Note: the PDK is modified. The flow below ran on ASAP7 with modified .lib files, in which the cells' delays, pin capacitances and power were randomly rescaled. The results are therefore not those of the original ASAP7. The other PDK files (.lef, .gds, wire RC) are unchanged.

$ cat src/rtl/param_mac_accumulator_if.sv
// Handshake bundle between the multiplier stream, the accumulator and the
// result consumer. Widths follow the accumulator parameters.
interface param_mac_accumulator_if #(
  parameter int WIDTH = 8,
  parameter int GUARD = 8,
  parameter int CNT_W = 16
);
  localparam int ACC_W = 2*WIDTH + GUARD;

  logic               in_valid;
  logic               in_ready;
  logic [2*WIDTH-1:0] product;
  logic               in_last;
  logic               out_valid;
  logic               out_ready;
  logic [ACC_W-1:0]   acc_out;
  logic [CNT_W-1:0]   out_count;
  logic               overflow;

  // Environment side: produces beats, consumes results.
  modport master (
    output in_valid, product, in_last, out_ready,
    input  in_ready, out_valid, acc_out, out_count, overflow
  );

  // Accumulator side.
  modport slave (
    input  in_valid, product, in_last, out_ready,
    output in_ready, out_valid, acc_out, out_count, overflow
  );
endinterface

$ cat src/rtl/param_mac_accumulator.sv
// Saturating unsigned accumulator for dot-product frames. Sums product beats
// until a beat tagged in_last, then holds the result (sum, beat count,
// overflow flag) until downstream takes it, and starts a fresh frame.
module param_mac_accumulator #(
  parameter int WIDTH = 8,
  parameter int GUARD = 8,
  parameter int CNT_W = 16
) (
  input logic                    clk,
  input logic                    rst,
  param_mac_accumulator_if.slave bus
);
  localparam int ACC_W = 2*WIDTH + GUARD;
  localparam int SUM_W = ACC_W + 1;

  typedef enum logic {ACCUM = 1'b0, HOLD = 1'b1} state_t;

  state_t           state_q;
  state_t           state_d;
  logic [ACC_W-1:0] acc_q;
  logic [CNT_W-1:0] cnt_q;
  logic             ovf_q;
  logic [SUM_W-1:0] sum;
  logic             accept;
  logic             out_fire;

  // Handshakes qualified by state only; ready/valid are pure state decodes.
  always_comb begin
    accept   = bus.in_valid  && (state_q == ACCUM);
    out_fire = bus.out_ready && (state_q == HOLD);
  end

  // One extra bit of sum exposes a carry out of the accumulator for saturation.
  always_comb begin
    sum = {1'b0, acc_q} + SUM_W'(bus.product);
  end

  // State register.
  always_ff @(posedge clk or posedge rst) begin
    if (rst) state_q <= ACCUM;
    else     state_q <= state_d;
  end

  // Next state: last beat enters HOLD, result acceptance returns to ACCUM.
  always_comb begin
    state_d = state_q;
    case (state_q)
      ACCUM: if (accept && bus.in_last) state_d = HOLD;
      HOLD:  if (out_fire)              state_d = ACCUM;
      default: state_d = ACCUM;
    endcase
  end

  // Accumulator, beat counter and sticky overflow; all clear on result handoff.
  always_ff @(posedge clk or posedge rst) begin
    if (rst) begin
      acc_q <= '0;
      cnt_q <= '0;
      ovf_q <= 1'b0;
    end else if (accept) begin
      if (sum[ACC_W]) begin
        acc_q <= '1;
        ovf_q <= 1'b1;
      end else begin
        acc_q <= sum[ACC_W-1:0];
      end
      if (cnt_q != '1) cnt_q <= cnt_q + CNT_W'(1);
    end else if (out_fire) begin
      acc_q <= '0;
      cnt_q <= '0;
      ovf_q <= 1'b0;
    end
  end

  // Output decode.
  always_comb begin
    bus.in_ready  = (state_q == ACCUM);
    bus.out_valid = (state_q == HOLD);
    bus.acc_out   = acc_q;
    bus.out_count = cnt_q;
    bus.overflow  = ovf_q;
  end
endmodule

$ cat src/flat_wrapper.sv
// flat-port wrapper written by rule: the top's interface ports become plain ports
module param_mac_accumulator_flat 
#(
  parameter int WIDTH = 8,
  parameter int GUARD = 8,
  parameter int CNT_W = 16
)
  (clk, rst, bus_in_valid, bus_product, bus_in_last, bus_out_ready, bus_in_ready, bus_out_valid, bus_acc_out, bus_out_count, bus_overflow);
  param_mac_accumulator_if #(.WIDTH(WIDTH), .GUARD(GUARD), .CNT_W(CNT_W)) bus_i ();
  input logic clk;
  input logic rst;
  input wire logic [$bits(bus_i.in_valid)-1:0] bus_in_valid;
  input wire logic [$bits(bus_i.product)-1:0] bus_product;
  input wire logic [$bits(bus_i.in_last)-1:0] bus_in_last;
  input wire logic [$bits(bus_i.out_ready)-1:0] bus_out_ready;
  output wire logic [$bits(bus_i.in_ready)-1:0] bus_in_ready;
  output wire logic [$bits(bus_i.out_valid)-1:0] bus_out_valid;
  output wire logic [$bits(bus_i.acc_out)-1:0] bus_acc_out;
  output wire logic [$bits(bus_i.out_count)-1:0] bus_out_count;
  output wire logic [$bits(bus_i.overflow)-1:0] bus_overflow;
  assign bus_i.in_valid = bus_in_valid;
  assign bus_i.product = bus_product;
  assign bus_i.in_last = bus_in_last;
  assign bus_i.out_ready = bus_out_ready;
  assign bus_in_ready = bus_i.in_ready;
  assign bus_out_valid = bus_i.out_valid;
  assign bus_acc_out = bus_i.acc_out;
  assign bus_out_count = bus_i.out_count;
  assign bus_overflow = bus_i.overflow;
  param_mac_accumulator #(.WIDTH(WIDTH), .GUARD(GUARD), .CNT_W(CNT_W)) u_core (.clk(clk), .rst(rst), .bus(bus_i));
endmodule
$ cat config.mk
export PLATFORM = asap7
export DESIGN_NAME = param_mac_accumulator_flat
export DESIGN_NICKNAME = d
export VERILOG_FILES = /design/src/rtl/param_mac_accumulator_if.sv /design/src/rtl/param_mac_accumulator.sv /design/src/flat_wrapper.sv
export SDC_FILE = /design/constraint.sdc
export NUM_CORES = 1
export LEC_CHECK = 0
export BUFFER_PORTS_ARGS = -buffer_cell BUFx2_ASAP7_75t_R
export CAP_MARGIN = 20
export CORE_AREA = 1.5 1.5 10.6 13
export CORNER = TC
export CTS_BUF_LIST = BUFx2_ASAP7_75t_R BUFx4_ASAP7_75t_R BUFx8_ASAP7_75t_R
export DETAILED_ROUTE_END_ITERATION = 10
export DIE_AREA = 0 0 12.1 14.5
export GPL_TIMING_DRIVEN = 0
export PLACE_DENSITY = 0.77
export SKIP_LAST_GASP = 1
export SLEW_MARGIN = 20
export SYNTH_ARGS = -nofsm -noshare
export SYNTH_HDL_FRONTEND = slang
export SYNTH_SLANG_ARGS = --single-unit
export TC_NLDM_LIB_FILES = /design/modified/asap7sc7p5t_AO_RVT_TT_nldm_211120.lib /design/modified/asap7sc7p5t_INVBUF_RVT_TT_nldm_220122.lib /design/modified/asap7sc7p5t_OA_RVT_TT_nldm_211120.lib /design/modified/asap7sc7p5t_SIMPLE_RVT_TT_nldm_211120.lib /design/modified/asap7sc7p5t_SEQ_RVT_TT_nldm_220123.lib
$ cat constraint.sdc
# times in ps, capacitances in fF
create_clock -name clk -period 1270 [get_ports clk]
set_clock_uncertainty 15 [all_clocks]
set_input_delay 190.5 -clock clk [delete_from_list [all_inputs] [get_ports clk]]
set_output_delay 190.5 -clock clk [all_outputs]
set_load 2 [all_outputs]
$ cat asap7_excerpts/config.mk
# From asap7/config.mk (excerpt)
# A value set with ?= is a default, which the design's own settings replace.
export DONT_USE_CELLS          = *x1p*_ASAP7* *xp*_ASAP7*
export DONT_USE_CELLS          += SDF* ICG*
export PLACE_DENSITY ?= 0.60
export MIN_ROUTING_LAYER       ?= M2
export MIN_CLK_ROUTING_LAYER   ?= M4
export MAX_ROUTING_LAYER       ?= M7
$ cat asap7_excerpts/tech.lef
# From asap7/lef/asap7_tech_1x_201209.lef (excerpt)
LAYER M2
  TYPE ROUTING ;
  DIRECTION HORIZONTAL ;
  WIDTH 0.018 ;
  PITCH 0.045 0.036 ;
END M2
LAYER M3
  TYPE ROUTING ;
  DIRECTION VERTICAL ;
  PITCH 0.036 ;
  WIDTH 0.018 ;
END M3
LAYER M4
  TYPE ROUTING ;
  DIRECTION HORIZONTAL ;
  PITCH 0.048 ;
  WIDTH 0.024 ;
END M4
LAYER M5
  TYPE ROUTING ;
  DIRECTION VERTICAL ;
  PITCH 0.048 ;
  WIDTH 0.024 ;
END M5
LAYER M6
  TYPE ROUTING ;
  DIRECTION HORIZONTAL ;
  PITCH 0.064 ;
  WIDTH 0.032 ;
END M6
LAYER M7
  TYPE ROUTING ;
  DIRECTION VERTICAL ;
  PITCH 0.064 ;
  WIDTH 0.032 ;
  TYPE ROUTING ;
  DIRECTION VERTICAL ;
END M7
# From asap7/lef/asap7sc7p5t_28_R_1x_220121a.lef (excerpt)
SITE asap7sc7p5t
  CLASS CORE ;
  SIZE 0.054 BY 0.270 ;
END asap7sc7p5t
$ cat asap7_excerpts/setRC.tcl
# From asap7/setRC.tcl (excerpt)
# Resistance in kohm and capacitance in fF, per um of wire. Final timing uses extracted values instead.
set_layer_rc -layer M2 -resistance 4.62311E-02 -capacitance 1.84542E-01
set_layer_rc -layer M3 -resistance 3.63251E-02 -capacitance 1.53955E-01
set_layer_rc -layer M4 -resistance 2.03083E-02 -capacitance 1.89434E-01
set_layer_rc -layer M5 -resistance 1.93005E-02 -capacitance 1.71593E-01
set_layer_rc -layer M6 -resistance 1.18619E-02 -capacitance 1.76146E-01
set_layer_rc -layer M7 -resistance 1.25311E-02 -capacitance 1.47030E-01
set_wire_rc -signal -resistance 3.23151E-02 -capacitance 1.73323E-01
set_wire_rc -clock -resistance 5.13971E-02 -capacitance 1.44549E-01
$ cat asap7_excerpts/modified/cells.lib
/* modified .lib: these are not the original PDK's values */
/* An excerpt, not the whole library; the values are the modified ones that the flow read. It holds,
   for a selection of cell families, the type with the most total area after synthesis of run 1. It
   also covers part of the worst setup path after synthesis of run 1. Some of that path's arcs have
   their delay table, with only the index points near the path's slews and loads. The other tables
   are samples, cut to their first index points. All files have the units and conditions of the
   first. Other cells, attributes and tables are omitted. */
/* /design/modified/asap7sc7p5t_AO_RVT_TT_nldm_211120.lib (modified) */
library (asap7sc7p5t_AO_RVT_TT_nldm_211120) {
  delay_model : table_lookup;
  capacitive_load_unit (1,ff);
  leakage_power_unit : "1pW";
  time_unit : "1ps";
  voltage_unit : "1V";
  nom_voltage : 0.7;
  lu_table_template (delay_template_7x7_x1) {
    variable_1 : input_net_transition;
    variable_2 : total_output_net_capacitance;
  }
  power_lut_template (power_template_7x7_x1) {
    variable_1 : input_transition_time;
    variable_2 : total_output_net_capacitance;
  }
  cell (AO21x1_ASAP7_75t_R) {
    area : 0.08748;
    leakage_power () {
      value : 95.8531;
    }
    pin (Y) {
      direction : output;
      function : "(A1 * A2) + (B)";
      timing () {
        related_pin : "A1";
        timing_sense : positive_unate;
        timing_type : combinational;
        cell_rise (delay_template_7x7_x1) {
          index_1 ("5, 10");
          index_2 ("0.72, 1.44, 2.88");
          values ( \
            "11.7799, 14.092, 18.2934", \
            "12.5627, 14.8737, 19.0711" \
          );
        }
      }
      internal_power () {
        related_pin : "B";
        when : "(!A1 * !A2)";
        rise_power (power_template_7x7_x1) {
          index_1 ("5, 10");
          index_2 ("0.72, 1.44");
          values ( \
            "0.082879, 0.0862033", \
            "0.0794678, 0.0826043" \
          );
        }
      }
    }
    pin (A1) {
      direction : input;
      capacitance : 0.745074;
    }
    pin (A2) {
      direction : input;
      capacitance : 0.763827;
    }
    pin (B) {
      direction : input;
      capacitance : 0.764788;
    }
  }
}
/* /design/modified/asap7sc7p5t_INVBUF_RVT_TT_nldm_220122.lib (modified) */
library (asap7sc7p5t_INVBUF_RVT_TT_nldm_211120) {
  lu_table_template (delay_template_7x7_x1) {
    variable_1 : input_net_transition;
    variable_2 : total_output_net_capacitance;
  }
  cell (BUFx2_ASAP7_75t_R) {
    area : 0.0729;
    leakage_power () {
      value : 140.519;
    }
    pin (Y) {
      direction : output;
      function : "A";
    }
    pin (A) {
      direction : input;
      capacitance : 0.699905;
    }
  }
  cell (BUFx3_ASAP7_75t_R) {
    area : 0.08748;
    pin (Y) {
      direction : output;
      function : "A";
      timing () {
        related_pin : "A";
        timing_sense : positive_unate;
        timing_type : combinational;
        cell_rise (delay_template_7x7_x1) {
          index_1 ("5, 10, 20");
          index_2 ("2.88, 5.76");
          values ( \
            "22.0013, 27.2357", \
            "24.1838, 29.415", \
            "28.2355, 33.4316" \
          );
        }
      }
    }
    pin (A) {
      direction : input;
      capacitance : 0.824763;
    }
  }
  cell (INVx1_ASAP7_75t_R) {
    area : 0.04374;
    leakage_power () {
      value : 47.5777;
    }
    pin (Y) {
      direction : output;
      function : "!A";
      timing () {
        related_pin : "A";
        timing_sense : negative_unate;
        timing_type : combinational;
        cell_rise (delay_template_7x7_x1) {
          index_1 ("5, 10, 20");
          index_2 ("0.72, 1.44");
          values ( \
            "5.52572, 7.873", \
            "6.95949, 9.29272", \
            "9.27456, 12.2149" \
          );
        }
      }
    }
    pin (A) {
      direction : input;
      capacitance : 0.663323;
    }
  }
}
/* /design/modified/asap7sc7p5t_OA_RVT_TT_nldm_211120.lib (modified) */
library (asap7sc7p5t_OA_RVT_TT_nldm_211120) {
  lu_table_template (delay_template_7x7_x1) {
    variable_1 : input_net_transition;
    variable_2 : total_output_net_capacitance;
  }
  cell (OAI21x1_ASAP7_75t_R) {
    area : 0.11664;
    leakage_power () {
      value : 93.857;
    }
    pin (Y) {
      direction : output;
      function : "(!A1 * !A2) + (!B)";
      timing () {
        related_pin : "A2";
        timing_sense : negative_unate;
        timing_type : combinational;
        cell_rise (delay_template_7x7_x1) {
          index_1 ("20, 40");
          index_2 ("2.88, 5.76");
          values ( \
            "24.456, 36.4337", \
            "29.8619, 42.1524" \
          );
        }
      }
    }
    pin (A1) {
      direction : input;
      capacitance : 1.32376;
    }
    pin (A2) {
      direction : input;
      capacitance : 1.13347;
    }
    pin (B) {
      direction : input;
      capacitance : 1.48832;
    }
  }
}
/* /design/modified/asap7sc7p5t_SIMPLE_RVT_TT_nldm_211120.lib (modified) */
library (asap7sc7p5t_SIMPLE_RVT_TT_nldm_211120) {
  lu_table_template (delay_template_7x7_x1) {
    variable_1 : input_net_transition;
    variable_2 : total_output_net_capacitance;
  }
  power_lut_template (power_template_7x7_x1) {
    variable_1 : input_transition_time;
    variable_2 : total_output_net_capacitance;
  }
  cell (AND2x2_ASAP7_75t_R) {
    area : 0.08748;
    leakage_power () {
      value : 131.812;
    }
    pin (Y) {
      direction : output;
      function : "(A * B)";
      timing () {
        related_pin : "A";
        timing_sense : positive_unate;
        timing_type : combinational;
        cell_rise (delay_template_7x7_x1) {
          index_1 ("5, 10, 20");
          index_2 ("1.44, 2.88");
          values ( \
            "21.5838, 25.5638", \
            "22.9292, 26.8972", \
            "25.4934, 29.4546" \
          );
        }
      }
    }
    pin (A) {
      direction : input;
      capacitance : 0.671823;
    }
    pin (B) {
      direction : input;
      capacitance : 0.731588;
    }
  }
  cell (MAJx2_ASAP7_75t_R) {
    area : 0.13122;
    leakage_power () {
      value : 206.473;
    }
    pin (Y) {
      direction : output;
      function : "(A * B) + (A * C) + (B * C)";
      timing () {
        related_pin : "A";
        timing_sense : positive_unate;
        timing_type : combinational;
        cell_rise (delay_template_7x7_x1) {
          index_1 ("5, 10, 20");
          index_2 ("1.44, 2.88");
          values ( \
            "25.9497, 30.5544", \
            "27.7162, 32.3117", \
            "31.5896, 36.1672" \
          );
        }
      }
    }
    pin (A) {
      direction : input;
      capacitance : 0.914356;
    }
    pin (B) {
      direction : input;
      capacitance : 1.7254;
    }
    pin (C) {
      direction : input;
      capacitance : 1.46729;
    }
  }
  cell (NAND2x1_ASAP7_75t_R) {
    area : 0.08748;
    leakage_power () {
      value : 66.6019;
    }
    pin (Y) {
      direction : output;
      function : "(!A) + (!B)";
      timing () {
        related_pin : "A";
        timing_sense : negative_unate;
        timing_type : combinational;
        cell_rise (delay_template_7x7_x1) {
          index_1 ("5, 10, 20");
          index_2 ("0.72, 1.44, 2.88");
          values ( \
            "8.50922, 10.9399, 15.6807", \
            "9.91585, 12.4263, 17.1513", \
            "12.9156, 15.3787, 20.1622" \
          );
        }
      }
    }
    pin (A) {
      direction : input;
      capacitance : 1.15851;
    }
    pin (B) {
      direction : input;
      capacitance : 1.15869;
    }
  }
  cell (NOR2x1_ASAP7_75t_R) {
    area : 0.08748;
    leakage_power () {
      value : 66.4709;
    }
    pin (Y) {
      direction : output;
      function : "(!A * !B)";
      timing () {
        related_pin : "A";
        timing_sense : negative_unate;
        timing_type : combinational;
        cell_rise (delay_template_7x7_x1) {
          index_1 ("5, 10");
          index_2 ("0.72, 1.44, 2.88");
          values ( \
            "11.965, 15.582, 22.7076", \
            "13.9035, 17.549, 24.7116" \
          );
        }
      }
    }
    pin (A) {
      direction : input;
      capacitance : 1.23167;
    }
    pin (B) {
      direction : input;
      capacitance : 1.25113;
    }
  }
  cell (OR2x2_ASAP7_75t_R) {
    area : 0.08748;
    pin (Y) {
      direction : output;
      function : "(A) + (B)";
      timing () {
        related_pin : "B";
        timing_sense : positive_unate;
        timing_type : combinational;
        cell_rise (delay_template_7x7_x1) {
          index_1 ("40, 80, 160");
          index_2 ("1.44, 2.88, 5.76");
          values ( \
            "31.3576, 35.1388, 41.8757", \
            "39.7506, 43.6765, 50.479", \
            "51.0588, 55.2794, 62.3118" \
          );
        }
      }
    }
    pin (A) {
      direction : input;
      capacitance : 0.567523;
    }
    pin (B) {
      direction : input;
      capacitance : 0.583256;
    }
  }
  cell (OR3x1_ASAP7_75t_R) {
    area : 0.08748;
    leakage_power () {
      value : 84.9564;
    }
    pin (Y) {
      direction : output;
      function : "(A) + (B) + (C)";
    }
    pin (A) {
      direction : input;
      capacitance : 0.66249;
    }
    pin (B) {
      direction : input;
      capacitance : 0.619429;
    }
    pin (C) {
      direction : input;
      capacitance : 0.61975;
    }
  }
  cell (OR4x1_ASAP7_75t_R) {
    area : 0.10206;
    pin (Y) {
      direction : output;
      function : "(A) + (B) + (C) + (D)";
      timing () {
        related_pin : "D";
        timing_sense : positive_unate;
        timing_type : combinational;
        cell_fall (delay_template_7x7_x1) {
          index_1 ("20, 40, 80");
          index_2 ("1.44, 2.88");
          values ( \
            "47.9909, 55.2478", \
            "51.7312, 58.9514", \
            "57.2578, 64.7643" \
          );
        }
      }
    }
    pin (A) {
      direction : input;
      capacitance : 0.667716;
    }
    pin (B) {
      direction : input;
      capacitance : 0.618078;
    }
    pin (C) {
      direction : input;
      capacitance : 0.61351;
    }
    pin (D) {
      direction : input;
      capacitance : 0.6353;
    }
  }
  cell (OR4x2_ASAP7_75t_R) {
    area : 0.11664;
    pin (Y) {
      direction : output;
      function : "(A) + (B) + (C) + (D)";
      timing () {
        related_pin : "A";
        timing_sense : positive_unate;
        timing_type : combinational;
        cell_fall (delay_template_7x7_x1) {
          index_1 ("40, 80");
          index_2 ("2.88, 5.76");
          values ( \
            "59.3457, 67.4629", \
            "71.2287, 79.3635" \
          );
        }
      }
    }
    pin (A) {
      direction : input;
      capacitance : 0.665562;
    }
    pin (B) {
      direction : input;
      capacitance : 0.617766;
    }
    pin (C) {
      direction : input;
      capacitance : 0.614123;
    }
    pin (D) {
      direction : input;
      capacitance : 0.633627;
    }
  }
  cell (OR5x1_ASAP7_75t_R) {
    area : 0.11664;
    pin (Y) {
      direction : output;
      function : "(A) + (B) + (C) + (D) + (E)";
      timing () {
        related_pin : "E";
        timing_sense : positive_unate;
        timing_type : combinational;
        cell_fall (delay_template_7x7_x1) {
          index_1 ("10, 20, 40");
          index_2 ("1.44, 2.88, 5.76, 11.52");
          values ( \
            "56.1561, 64.1706, 77.2179, 99.7814", \
            "58.235, 66.2429, 79.2881, 101.873", \
            "61.8037, 69.8003, 82.8439, 105.42" \
          );
        }
      }
    }
    pin (A) {
      direction : input;
      capacitance : 0.57866;
    }
    pin (B) {
      direction : input;
      capacitance : 0.526027;
    }
    pin (C) {
      direction : input;
      capacitance : 0.524167;
    }
    pin (D) {
      direction : input;
      capacitance : 0.524872;
    }
    pin (E) {
      direction : input;
      capacitance : 0.566657;
    }
  }
  cell (TIEHIx1_ASAP7_75t_R) {
    area : 0.04374;
    leakage_power () {
      value : 0.990821;
    }
    pin (H) {
      direction : output;
      function : "1";
    }
  }
  cell (XNOR2x2_ASAP7_75t_R) {
    area : 0.16038;
    leakage_power () {
      value : 184.499;
    }
    pin (Y) {
      direction : output;
      function : "(A * B) + (!A * !B)";
      timing () {
        related_pin : "A";
        timing_sense : positive_unate;
        timing_type : combinational;
        when : "B";
        cell_rise (delay_template_7x7_x1) {
          index_1 ("5, 10, 20");
          index_2 ("1.44, 2.88, 5.76");
          values ( \
            "17.8753, 20.892, 26.0726", \
            "18.8178, 21.8341, 27.0158", \
            "20.6529, 23.6592, 28.8216" \
          );
        }
      }
      internal_power () {
        related_pin : "B";
        when : "!A";
        rise_power (power_template_7x7_x1) {
          index_1 ("5, 10");
          index_2 ("1.44, 2.88, 5.76");
          values ( \
            "0.734536, 0.746293, 0.757846", \
            "0.728598, 0.739868, 0.750997" \
          );
        }
      }
    }
    pin (A) {
      direction : input;
      capacitance : 1.02129;
    }
    pin (B) {
      direction : input;
      capacitance : 0.987365;
    }
  }
}
/* /design/modified/asap7sc7p5t_SEQ_RVT_TT_nldm_220123.lib (modified) */
library (asap7sc7p5t_SEQ_RVT_TT_nldm_220123) {
  lu_table_template (delay_template_7x7) {
    variable_1 : input_net_transition;
    variable_2 : total_output_net_capacitance;
  }
  power_lut_template (passive_power_template_7x1) {
    variable_1 : input_transition_time;
  }
  cell (DFFASRHQNx1_ASAP7_75t_R) {
    area : 0.37908;
    leakage_power () {
      value : 253.928;
    }
    pin (QN) {
      direction : output;
      function : "IQN";
      timing () {
        related_pin : "CLK";
        timing_sense : non_unate;
        timing_type : rising_edge;
        cell_fall (delay_template_7x7) {
          index_1 ("5, 10, 20");
          index_2 ("2.88, 5.76, 11.52");
          values ( \
            "64.5275, 77.4195, 98.1696", \
            "66.1876, 79.0795, 99.8342", \
            "69.414, 82.3082, 103.065" \
          );
        }
      }
    }
    pin (CLK) {
      direction : input;
      capacitance : 0.717493;
      internal_power () {
        when : "(!D * !RESETN * !SETN * !QN)";
        rise_power (passive_power_template_7x1) {
          index_1 ("5, 10");
          values ( \
            "0.288375, 0.285237" \
          );
        }
      }
    }
    pin (D) {
      direction : input;
      capacitance : 0.870602;
    }
    pin (RESETN) {
      direction : input;
      capacitance : 1.14667;
    }
    pin (SETN) {
      direction : input;
      capacitance : 1.67315;
    }
    ff (IQN,IQNN) {
      clear : "!SETN";
      clocked_on : "CLK";
      next_state : "!D";
      preset : "!RESETN";
    }
  }
}
Results with the modified .lib:
---- Word-level counts from Yosys, hierarchy flattened ----
Cells that the tools add are included.
Widths: inputs -> output; s select.
word-level totals
  output and inout bits ................... 43
  flip-flop bits (word level) ............. 42
  input port bits ......................... 21
cells by class
  $add $sub $neg .......................... 2
  equal/unequal tests ..................... 3
  muxes and demuxes ....................... 12
  bitwise gates (word level) .............. 1
  reductions and logical operators ........ 6
operators by type and width
  kind                   count
  $mux 24                3
  $mux 16                3
  $add 24x16->25         1
  $add 16x1->16 const B  1
  $ne 16x16->1 const B   1
  $mux 1                 5
  $reduce_and 2->1       2
  $logic_and 1x1->1      3
  $ne 2x1->1 const B     1
  $ne 2x2->1 const B     1
  $pmux 1 s2             1
  $reduce_bool 2->1      1
  $not 1->1              1

---- Depth between registers and ports, before layout ----
Gate-level depths: netlist of run 1.
  depth in word-level cells ............... 5
  gate-level depth with buffers ........... 12

---- Least setup slack after synthesis of run 1 ----
OpenSTA, ideal clock, no wires.
  kind .................................... register -> register
  start ................................... reg u_core.cnt_q[0] (netlist: u_core.bus.out_count[0])
  end ..................................... reg u_core.cnt_q[12] (netlist: u_core.bus.out_count[12])
  setup time .............................. 8.3 ps
  data required time ...................... 1246.7 ps
  arrival ................................. 510.5 ps
  cell stages (with the launch flop) ...... 11
  path buffers ............................ 1
  slack ................................... 736.1 ps
  cell sequence ........................... DFFASRHQNx1 > OR4x2 > OR5x1 > OR4x1 > OR2x2 > OR5x1 > OAI21x1 > OR2x2 > BUFx3 > OAI21x1 > OA21x2
on the way
  word-level cells in the longest chain between the ends .. 3
  elaborated cells between the ends (all ways) .. 6
  those cells by class .................... add/sub (1); eq/ne (2); mux (2); reduce/logical (1)
ends and longest elaborated chain
  what                                           RTL line                     source
  from (decl)                                    param_mac_accumulator.sv:21  logic [CNT_W-1:0] cnt_q;
  from (signal assigned)                         param_mac_accumulator.sv:67  if (cnt_q != '1) cnt_q <= cnt_q + CNT_W'(1);
  $add 16x1->16 or $ne 16x16->1 (tied branches)  param_mac_accumulator.sv:67
  $mux 16 or $ne 2x2->1 (tied branches)          -
  $mux 16 or $reduce_and 2->1 (tied branches)    -
Parallel ways exist; a longest one is shown, timed or not. The select of a mux whose other input is x is not followed.
A chain may end at the register's enable or synchronous reset.

---- Worst setup path after layout of run 1 ----
  start ................................... reg u_core.cnt_q[0] (netlist: u_core.bus.out_count[0])
  end ..................................... reg u_core.cnt_q[7] (netlist: u_core.bus.out_count[7])
The elaborated chain is that of the path after synthesis.

---- Cells and area after synthesis of run 1, for the excerpt's cell types ----
instances and area
  cell type         count  area (µm²)
  DFFASRHQNx1       42     15.921
  AO21x1            51     4.461
  XNOR2x2           20     3.208
  OAI21x1           22     2.566
  INVx1             57     2.493
  AND2x2            24     2.100
  NAND2x1           21     1.837
  OR3x1             19     1.662
  BUFx2             11     0.802
  NOR2x1            9      0.787
  OR4x1             7      0.714
  MAJx2             5      0.656
  OR2x2             6      0.525
  OR5x1             2      0.233
  BUFx3             2      0.175
  OR4x2             1      0.117
  TIEHIx1           1      0.044
  other types (18)  91     11.518
  all cells         391    49.820

---- Worst setup path after synthesis of run 1, arc by arc ----
OpenSTA, ideal clock, no wires.
start of the path
  kind .................................... register -> register
  launch clock arrival .................... 0.0 ps
arcs
  cell type    timing arc  transitions   input slew (ps)  output load (fF)  cell delay (ps)  output arrival (ps)
  DFFASRHQNx1  CLK -> QN   rise -> fall  0.0              5.16              73.1             73.1
  OR4x2        A -> Y      fall -> fall  50.5             5.21              69.0             142.1
  OR5x1        E -> Y      fall -> fall  34.1             3.88              73.3             215.4
  OR4x1        D -> Y      fall -> fall  42.1             2.62              58.0             273.3
  OR2x2        B -> Y      fall -> fall  30.2             4.49              40.7             314.0
  OR5x1        D -> Y      fall -> fall  23.9             2.62              64.9             379.0
  OAI21x1      A2 -> Y     fall -> rise  33.0             4.33              34.1             413.1
  OR2x2        B -> Y      rise -> rise  52.2             0.82              32.3             445.3
  BUFx3        A -> Y      rise -> rise  11.3             5.67              29.8             475.1
  OAI21x1      A2 -> Y     rise -> fall  25.7             0.67              12.6             487.8
  OA21x2       B -> Y      fall -> fall  20.5             0.87              22.8             510.5
at the end point
  arrival ................................. 510.5 ps
  data required time ...................... 1246.7 ps
  slack ................................... 736.1 ps

Results with the modified .lib:
==> results of run 1 <==
## worst paths after layout
kind / from / slack [ps] / endpoint / cells after the start
setup / recovery: u_core.bus.out_count[0] / 698 / u_core.bus.out_count[7] / 9
hold / removal: u_core.bus.overflow / 45 / u_core.bus.overflow / 2
setup reg to reg: u_core.bus.out_count[0] / 698 / u_core.bus.out_count[7] / 9
hold reg to reg: u_core.bus.overflow / 45 / u_core.bus.overflow / 2
max in group asynchronous: rst / 999 / u_core.bus.acc_out[16] / 4
min in group asynchronous: rst / 108 / u_core.bus.out_count[7] / 2
## kinds of logic (layout without fill, tap and decap cells)
group	after synthesis	count (layout)	synth area share, %
other	1	42	0.0878
buffers and inverters	70	142	6.97
DFF	42	42	32.0
AOI/OAI and AO/OA	132	132	29.7
and+or+nand+nor	115	115	21.5
xor gates and xnor gates	25	25	8.05
adders and majority gates	6	6	1.73
## layout by cell type (no fill, tap or decap), types with 2 or more instances in the layout
cell type    Yosys  final
AND5x1           2      2
TIEHIx1          1     42
OR2x2            6      6
BUFx2           11     73
AND2x2          24     24
OR4x1            7      7
AO22x1           4      4
AO211x2          3      3
AO32x1           4      4
AOI21x1          5      5
DFFASRHQNx1     42     42
BUFx4            0      5
XNOR2x2         20     20
INVx2            0      2
AO21x1          51     51
AO221x1         10     10
OR5x1            2      2
MAJx2            5      5
AO31x2           3      3
AND3x1          15     15
AND4x1           4      4
NOR3x1           4      4
OA211x2          7      7
INVx5            0      2
OAI21x1         22     22
INVx1           57     56
OA21x2          20     20
BUFx3            2      2
BUFx10           0      2
NAND2x1         21     21
XOR2x2           5      5
OR3x1           19     19
NOR2x1           9      9
## flip-flops by register name (all words and copies together) (netlist names)
register / count
u_core.bus.acc_out: 24
u_core.bus.out_count: 16
u_core.bus.out_valid: 1
u_core.bus.overflow: 1
## power breakdown
part,total (mW),leakage (nW),switching (mW),internal (mW)
Clock,0.0297,0.900,0.0193,0.0104
Sequential,0.0706,5.81,0.0181,0.0524
Combinational,0.173,29.4,0.0867,0.0865
Total,0.273,36.1,0.124,0.149
## layer usage
metal  vias up  wire, um  track usage [%]
M6           0         0                0
M7           -         0                0
M2        2286       416             16.5
M5           0        32             1.85
M3         239       620             17.7
M1        1543         -                -
M4          38        98             2.29
## metrics by stage
step           hold WS, ps  instances  power (mW)  setup WS (ps)
2_1_floorplan         44.1        432       0.212            736
3_3_place_gp          46.6        578       0.242            690
3_5_place_dp          46.9        580       0.245            690
4_1_cts               45.0        588       0.274            701
5_1_grt               47.4        588       0.283            690
6_report              44.8        588       0.273            698
## layout make-up
cell class | instances | area (um^2)
fillers | 577 | 43.1
clock buffers | 5 | 0.510
inverters | 57 | 2.51
clock inverters | 3 | 0.262
tie cells | 42 | 1.84
well taps | 84 | 2.45
repair buffers | 64 | 4.93
multi-input cells | 278 | 30.4
flip-flops and latches | 42 | 15.9
plain buffers | 13 | 0.977
## critical path, stage by stage (launching register included)
cell	delay [ps]
DFFASRHQNx1	88
OR4x2	73
OR5x1	77
OR4x1	61
OR2x2	43
OR5x1	67
OAI21x1	38
BUFx3	52
AO21x1	17
OA21x2	22
==> reports/summary.txt, run 1 <==
status -> finished clean
measured slew at the worst slew-check pin -> 96.7 ps
nature of the critical path endpoint -> flip-flop
Final Hold Viols -> 0
antenna cells -> 0
Synth Register Bits -> 42
Max clock buf depth -> 2
startpoint types -> flip-flop
CTS sink count -> 42
total track usage -> 7.96%
via density per instance -> 6.98
synth cell count leaders -> INVx1 (57), AO21x1 (51), DFFASRHQNx1 (42)
count of final setup violators -> 0
Peak Freq -> 1750 MHz
pin count of the biggest net entering global routing -> 16
cell area after synthesis -> 49.8 um^2
Area after DPL -> 59.0 um^2
final WL -> 1170 um
Final min period -> 572 ps
Post-Synthesis Cells -> 391
worst hold path type -> flip-flop to flip-flop
Post-DRT Antenna Nets -> 0
Post-CTS Setup Bufs -> 0
CTS tree -> done
synth top area cells -> DFFASRHQNx1 (32%), AO21x1 (9.0%), XNOR2x2 (6.4%)
Area Overhead vs Synth -> 20.0%
hold_buf cts -> 0
Resize count post-CTS -> 0
setup TNS -> 0 ps
PD cells -> 4570 nW/um^2
# port buffers -> 62
prevailing post-synth register cell -> DFFASRHQNx1
post-route cell area -> 59.8 um^2
Core Region -> 103 um^2
GPL Wtd Cong -> 0.550
CTS clk-pin slew, worst paths -> 39 ps
DR DRC count -> 0
max-cap check violation count -> 0
DIE HEIGHT -> 14.5 um
vias in the first global route -> 3824
Req. time, crit path -> 1319 ps
Clock Latency Late Sink -> 80 ps
share of cells above drive strength 1 -> 36.1%
Final Cycle Share -> 45.1%
Final #Nets -> 525
die area -> 175 um^2
critical path class -> flip-flop to flip-flop
area leader, netlist -> DFFASRHQNx1
first-pass GRT wire length -> 1850 um
total leakage power -> 36.1 nW
CTS Root Cell -> BUFx4
DR pass1 iterations -> 3
initial core utilization -> 48.4%
drt wl/cell -> 1.98 um
slew margin rel. -> 69.8%
H-tree depth -> 2
final core utilization -> 58.1%
Die W -> 12.1 um
count leader, synth -> INVx1
Syn Area/Cell -> 0.127 um^2
Seq/Total Area, Yosys -> 32.0%
area fraction of the dominant cell type after synthesis -> 32.0%
RSZ-0062 raised after global routing -> no
Slew Viols, Final -> 0
Site Rows -> 42
routed via count -> 4106
crit path DAT -> 622 ps
grt total ovfl -> 0
Post-synth ARST share -> 100%
violation count after the first detailed-route iteration -> 56
I/O pins -> 64
Synth cell types -> 35
CP Max Fanout -> 10
Max IR drop VDD -> 1.47 mV
Synth Warn # -> 1
HPWL reported at the end of detailed placement -> 929 um
CTS Buf Count -> 5
No activity file was read; power rests on OpenSTA's default activity.
==> run 2, diff against run 1 <==
--- a/config.mk
+++ b/config.mk
@@ -13,7 +13,7 @@
 export DETAILED_ROUTE_END_ITERATION = 10
 export DIE_AREA = 0 0 12.1 14.5
 export GPL_TIMING_DRIVEN = 0
-export PLACE_DENSITY = 0.77
+export PLACE_DENSITY = 0.8
 export SKIP_LAST_GASP = 1
 export SLEW_MARGIN = 20
 export SYNTH_ARGS = -nofsm -noshare
==> constraint.sdc (replaced) <==
# times in ps, capacitances in fF
create_clock -name clk -period 470 [get_ports clk]
set_clock_uncertainty 15 [all_clocks]
set_input_delay 70.5 -clock clk [delete_from_list [all_inputs] [get_ports clk]]
set_output_delay 70.5 -clock clk [all_outputs]
set_load 2 [all_outputs]
Results with the modified .lib:
==> reports/summary.txt, run 2 (synthesized netlist as in run 1, its figures left out) <==
Slew Viols, Final -> 0
HPWL reported at the end of detailed placement -> 914 um
DR pass1 iterations -> 4
Die W -> 12.1 um
Layout fillers -> 600
Max IR drop VDD -> 4.32 mV
R2R Path End -> u_core.bus.out_count[8]
total track usage -> 8.10%
worst hold slack -> 3.27 ps
CTS Buf Count -> 5
most common cell after layout, fill and taps aside -> BUFx2
HP Start -> bus_out_ready
Site Rows -> 42
Clock Latency Late Sink -> 78 ps
critical path cell sequence -> OR4x2 > OR5x1 > OR4x1 > OR2x2 > OR5x1 > OAI21x1 > BUFx6f > AO21x1 > OA21x2
RR Startpoint -> u_core.bus.out_count[0]
drt wl/cell -> 1.97 um
total leakage power -> 38.2 nW
M3 wire len -> 614 um
H-tree depth -> 2
Reg2Reg Setup Slack -> 4 ps
# port buffers -> 62
first-pass GRT wire length -> 1880 um
Area Overhead vs Synth -> 22.0%
highest routed layer -> M5
via density per instance -> 6.99
RSZ-0062 raised after global routing -> yes
count of final setup violators -> 0
Final min period -> 466 ps
Core Region -> 103 um^2
Final Hold Viols -> 0
routed via count -> 4180
share of cells above drive strength 1 -> 37.4%
I/O pins -> 64
Layout Cells excl Fill -> 598
CTS clk-pin slew, worst paths -> 37 ps
vias in the first global route -> 3798
CTS Root Cell -> BUFx4
CTS tree -> done
Max clock buf depth -> 2
die area -> 175 um^2
pin count of the biggest net entering global routing -> 22
Critical Path Slowest Stage Cell -> DFFASRHQNx1
startpoint types -> flip-flop
antenna cells -> 0
worst hold path type -> primary input to flip-flop
max FFs per register -> 24
CP Max Fanout -> 10
placed cells -> 580
critical path class -> flip-flop to flip-flop
WHS Path Cells -> 3
max-cap check violation count -> 0
Peak Freq -> 2150 MHz
DIE HEIGHT -> 14.5 um
nature of the critical path endpoint -> flip-flop
Final Cycle Share -> 99.1%
status -> finished clean
GPL Wtd Cong -> 0.560
slew margin rel. -> 69.0%
PD cells -> 12200 nW/um^2
Crit. Startpoint -> u_core.bus.out_count[0]
worst reg2reg path depth -> 9
CTS sink count -> 42
violation count after the first detailed-route iteration -> 118
measured slew at the worst slew-check pin -> 99.3 ps
initial core utilization -> 48.4%
wire length on M4 -> 106 um
DR DRC count -> 0
Top cell by count, worst path -> OR5x1
Req. time, crit path -> 518 ps
commonest cells after routing, fill and taps aside -> BUFx2 (75), INVx1 (56), AO21x1 (51)
grt total ovfl -> 0
final WL -> 1180 um
crit path DAT -> 514 ps
final core utilization -> 59.1%
Final #Nets -> 537
Post-DRT Antenna Nets -> 0
hold worst-path end -> u_core.bus.out_valid
Crit path largest cell delay -> 69 ps
WL M2 -> 421 um
-- run 2: cell types whose count changed in the layout (fill, tap and decap cells not counted) --
cell / before / now
INVx5: 2 / 0
BUFx2: 73 / 75
BUFx3: 2 / 11
BUFx10: 2 / 1
BUFx16f: 0 / 1
BUFx6f: 0 / 1
-- run 2: worst max-delay path by stage --
stage / endpoint / slack (ps) / cells past startpoint
floorplan: u_core.bus.out_count[4] / -54 / 9
global placement: u_core.bus.out_count[8] / -83 / 9
detailed placement: u_core.bus.out_count[7] / -85 / 9
CTS: u_core.bus.out_count[7] / 4 / 9
global route: u_core.bus.out_count[12] / -3 / 9
finish: u_core.bus.out_count[8] / 4 / 9
-- run 2: cell type report --
class	count	area (um^2)	share of cell area, %
clock buffer	5	0.510	0.840
inverter	57	2.51	4.13
tap	84	2.45	4.03
timing repair buffer	77	6.15	10.1
sequential	42	15.9	26.2
buffer	12	0.948	1.56
clock inverter	1	0.0583	0.0960
multi-input combinational	278	30.4	50.0
tie	42	1.84	3.02
-- run 2: through the flow --
step | TNS, ps | instance area (um^2) | power [mW] | setup WS [ps]
floorplan | -657 | 51.7 | 0.573 | -53.7
global route | -13.8 | 60.8 | 0.764 | -2.93
global placement | -1042 | 58.6 | 0.655 | -82.9
finish | 0 | 60.8 | 0.739 | 4.05
CTS | 0 | 60.6 | 0.740 | 4.21
detailed placement | -1077 | 59.2 | 0.662 | -85.5
-- run 2: worst max-delay path, delay by kind of cell (launching register included) --
family                 cells  cell delay, ps
DFF                        1              69
and+or+nand+nor            5             259
AOI/OAI and AO/OA          3              66
buffers and inverters      1              39
-- run 2: repair_timing --
action,4_1_cts,5_1_grt
setup buffers,9,2
hold buffers,2,0
gates resized for setup,2,0
hold endpoints to repair,8,0
pin swaps,5,0
endpoints found under the setup margin,14,10
-- run 2: metal layers --
| metal | GRT usage [%] | vias up |
|---|---|---|
| M4 | 2.22 | 41 |
| M6 | 0 | 0 |
| M3 | 17.6 | 259 |
| M2 | 17.2 | 2315 |
| M7 | 0 | - |
| M5 | 2.03 | 0 |
| M1 | - | 1565 |
-- run 2: report_power, final --
group	switching [mW]	internal, mW
registers	0.0455	0.142
clock network	0.0462	0.0246
logic	0.240	0.241
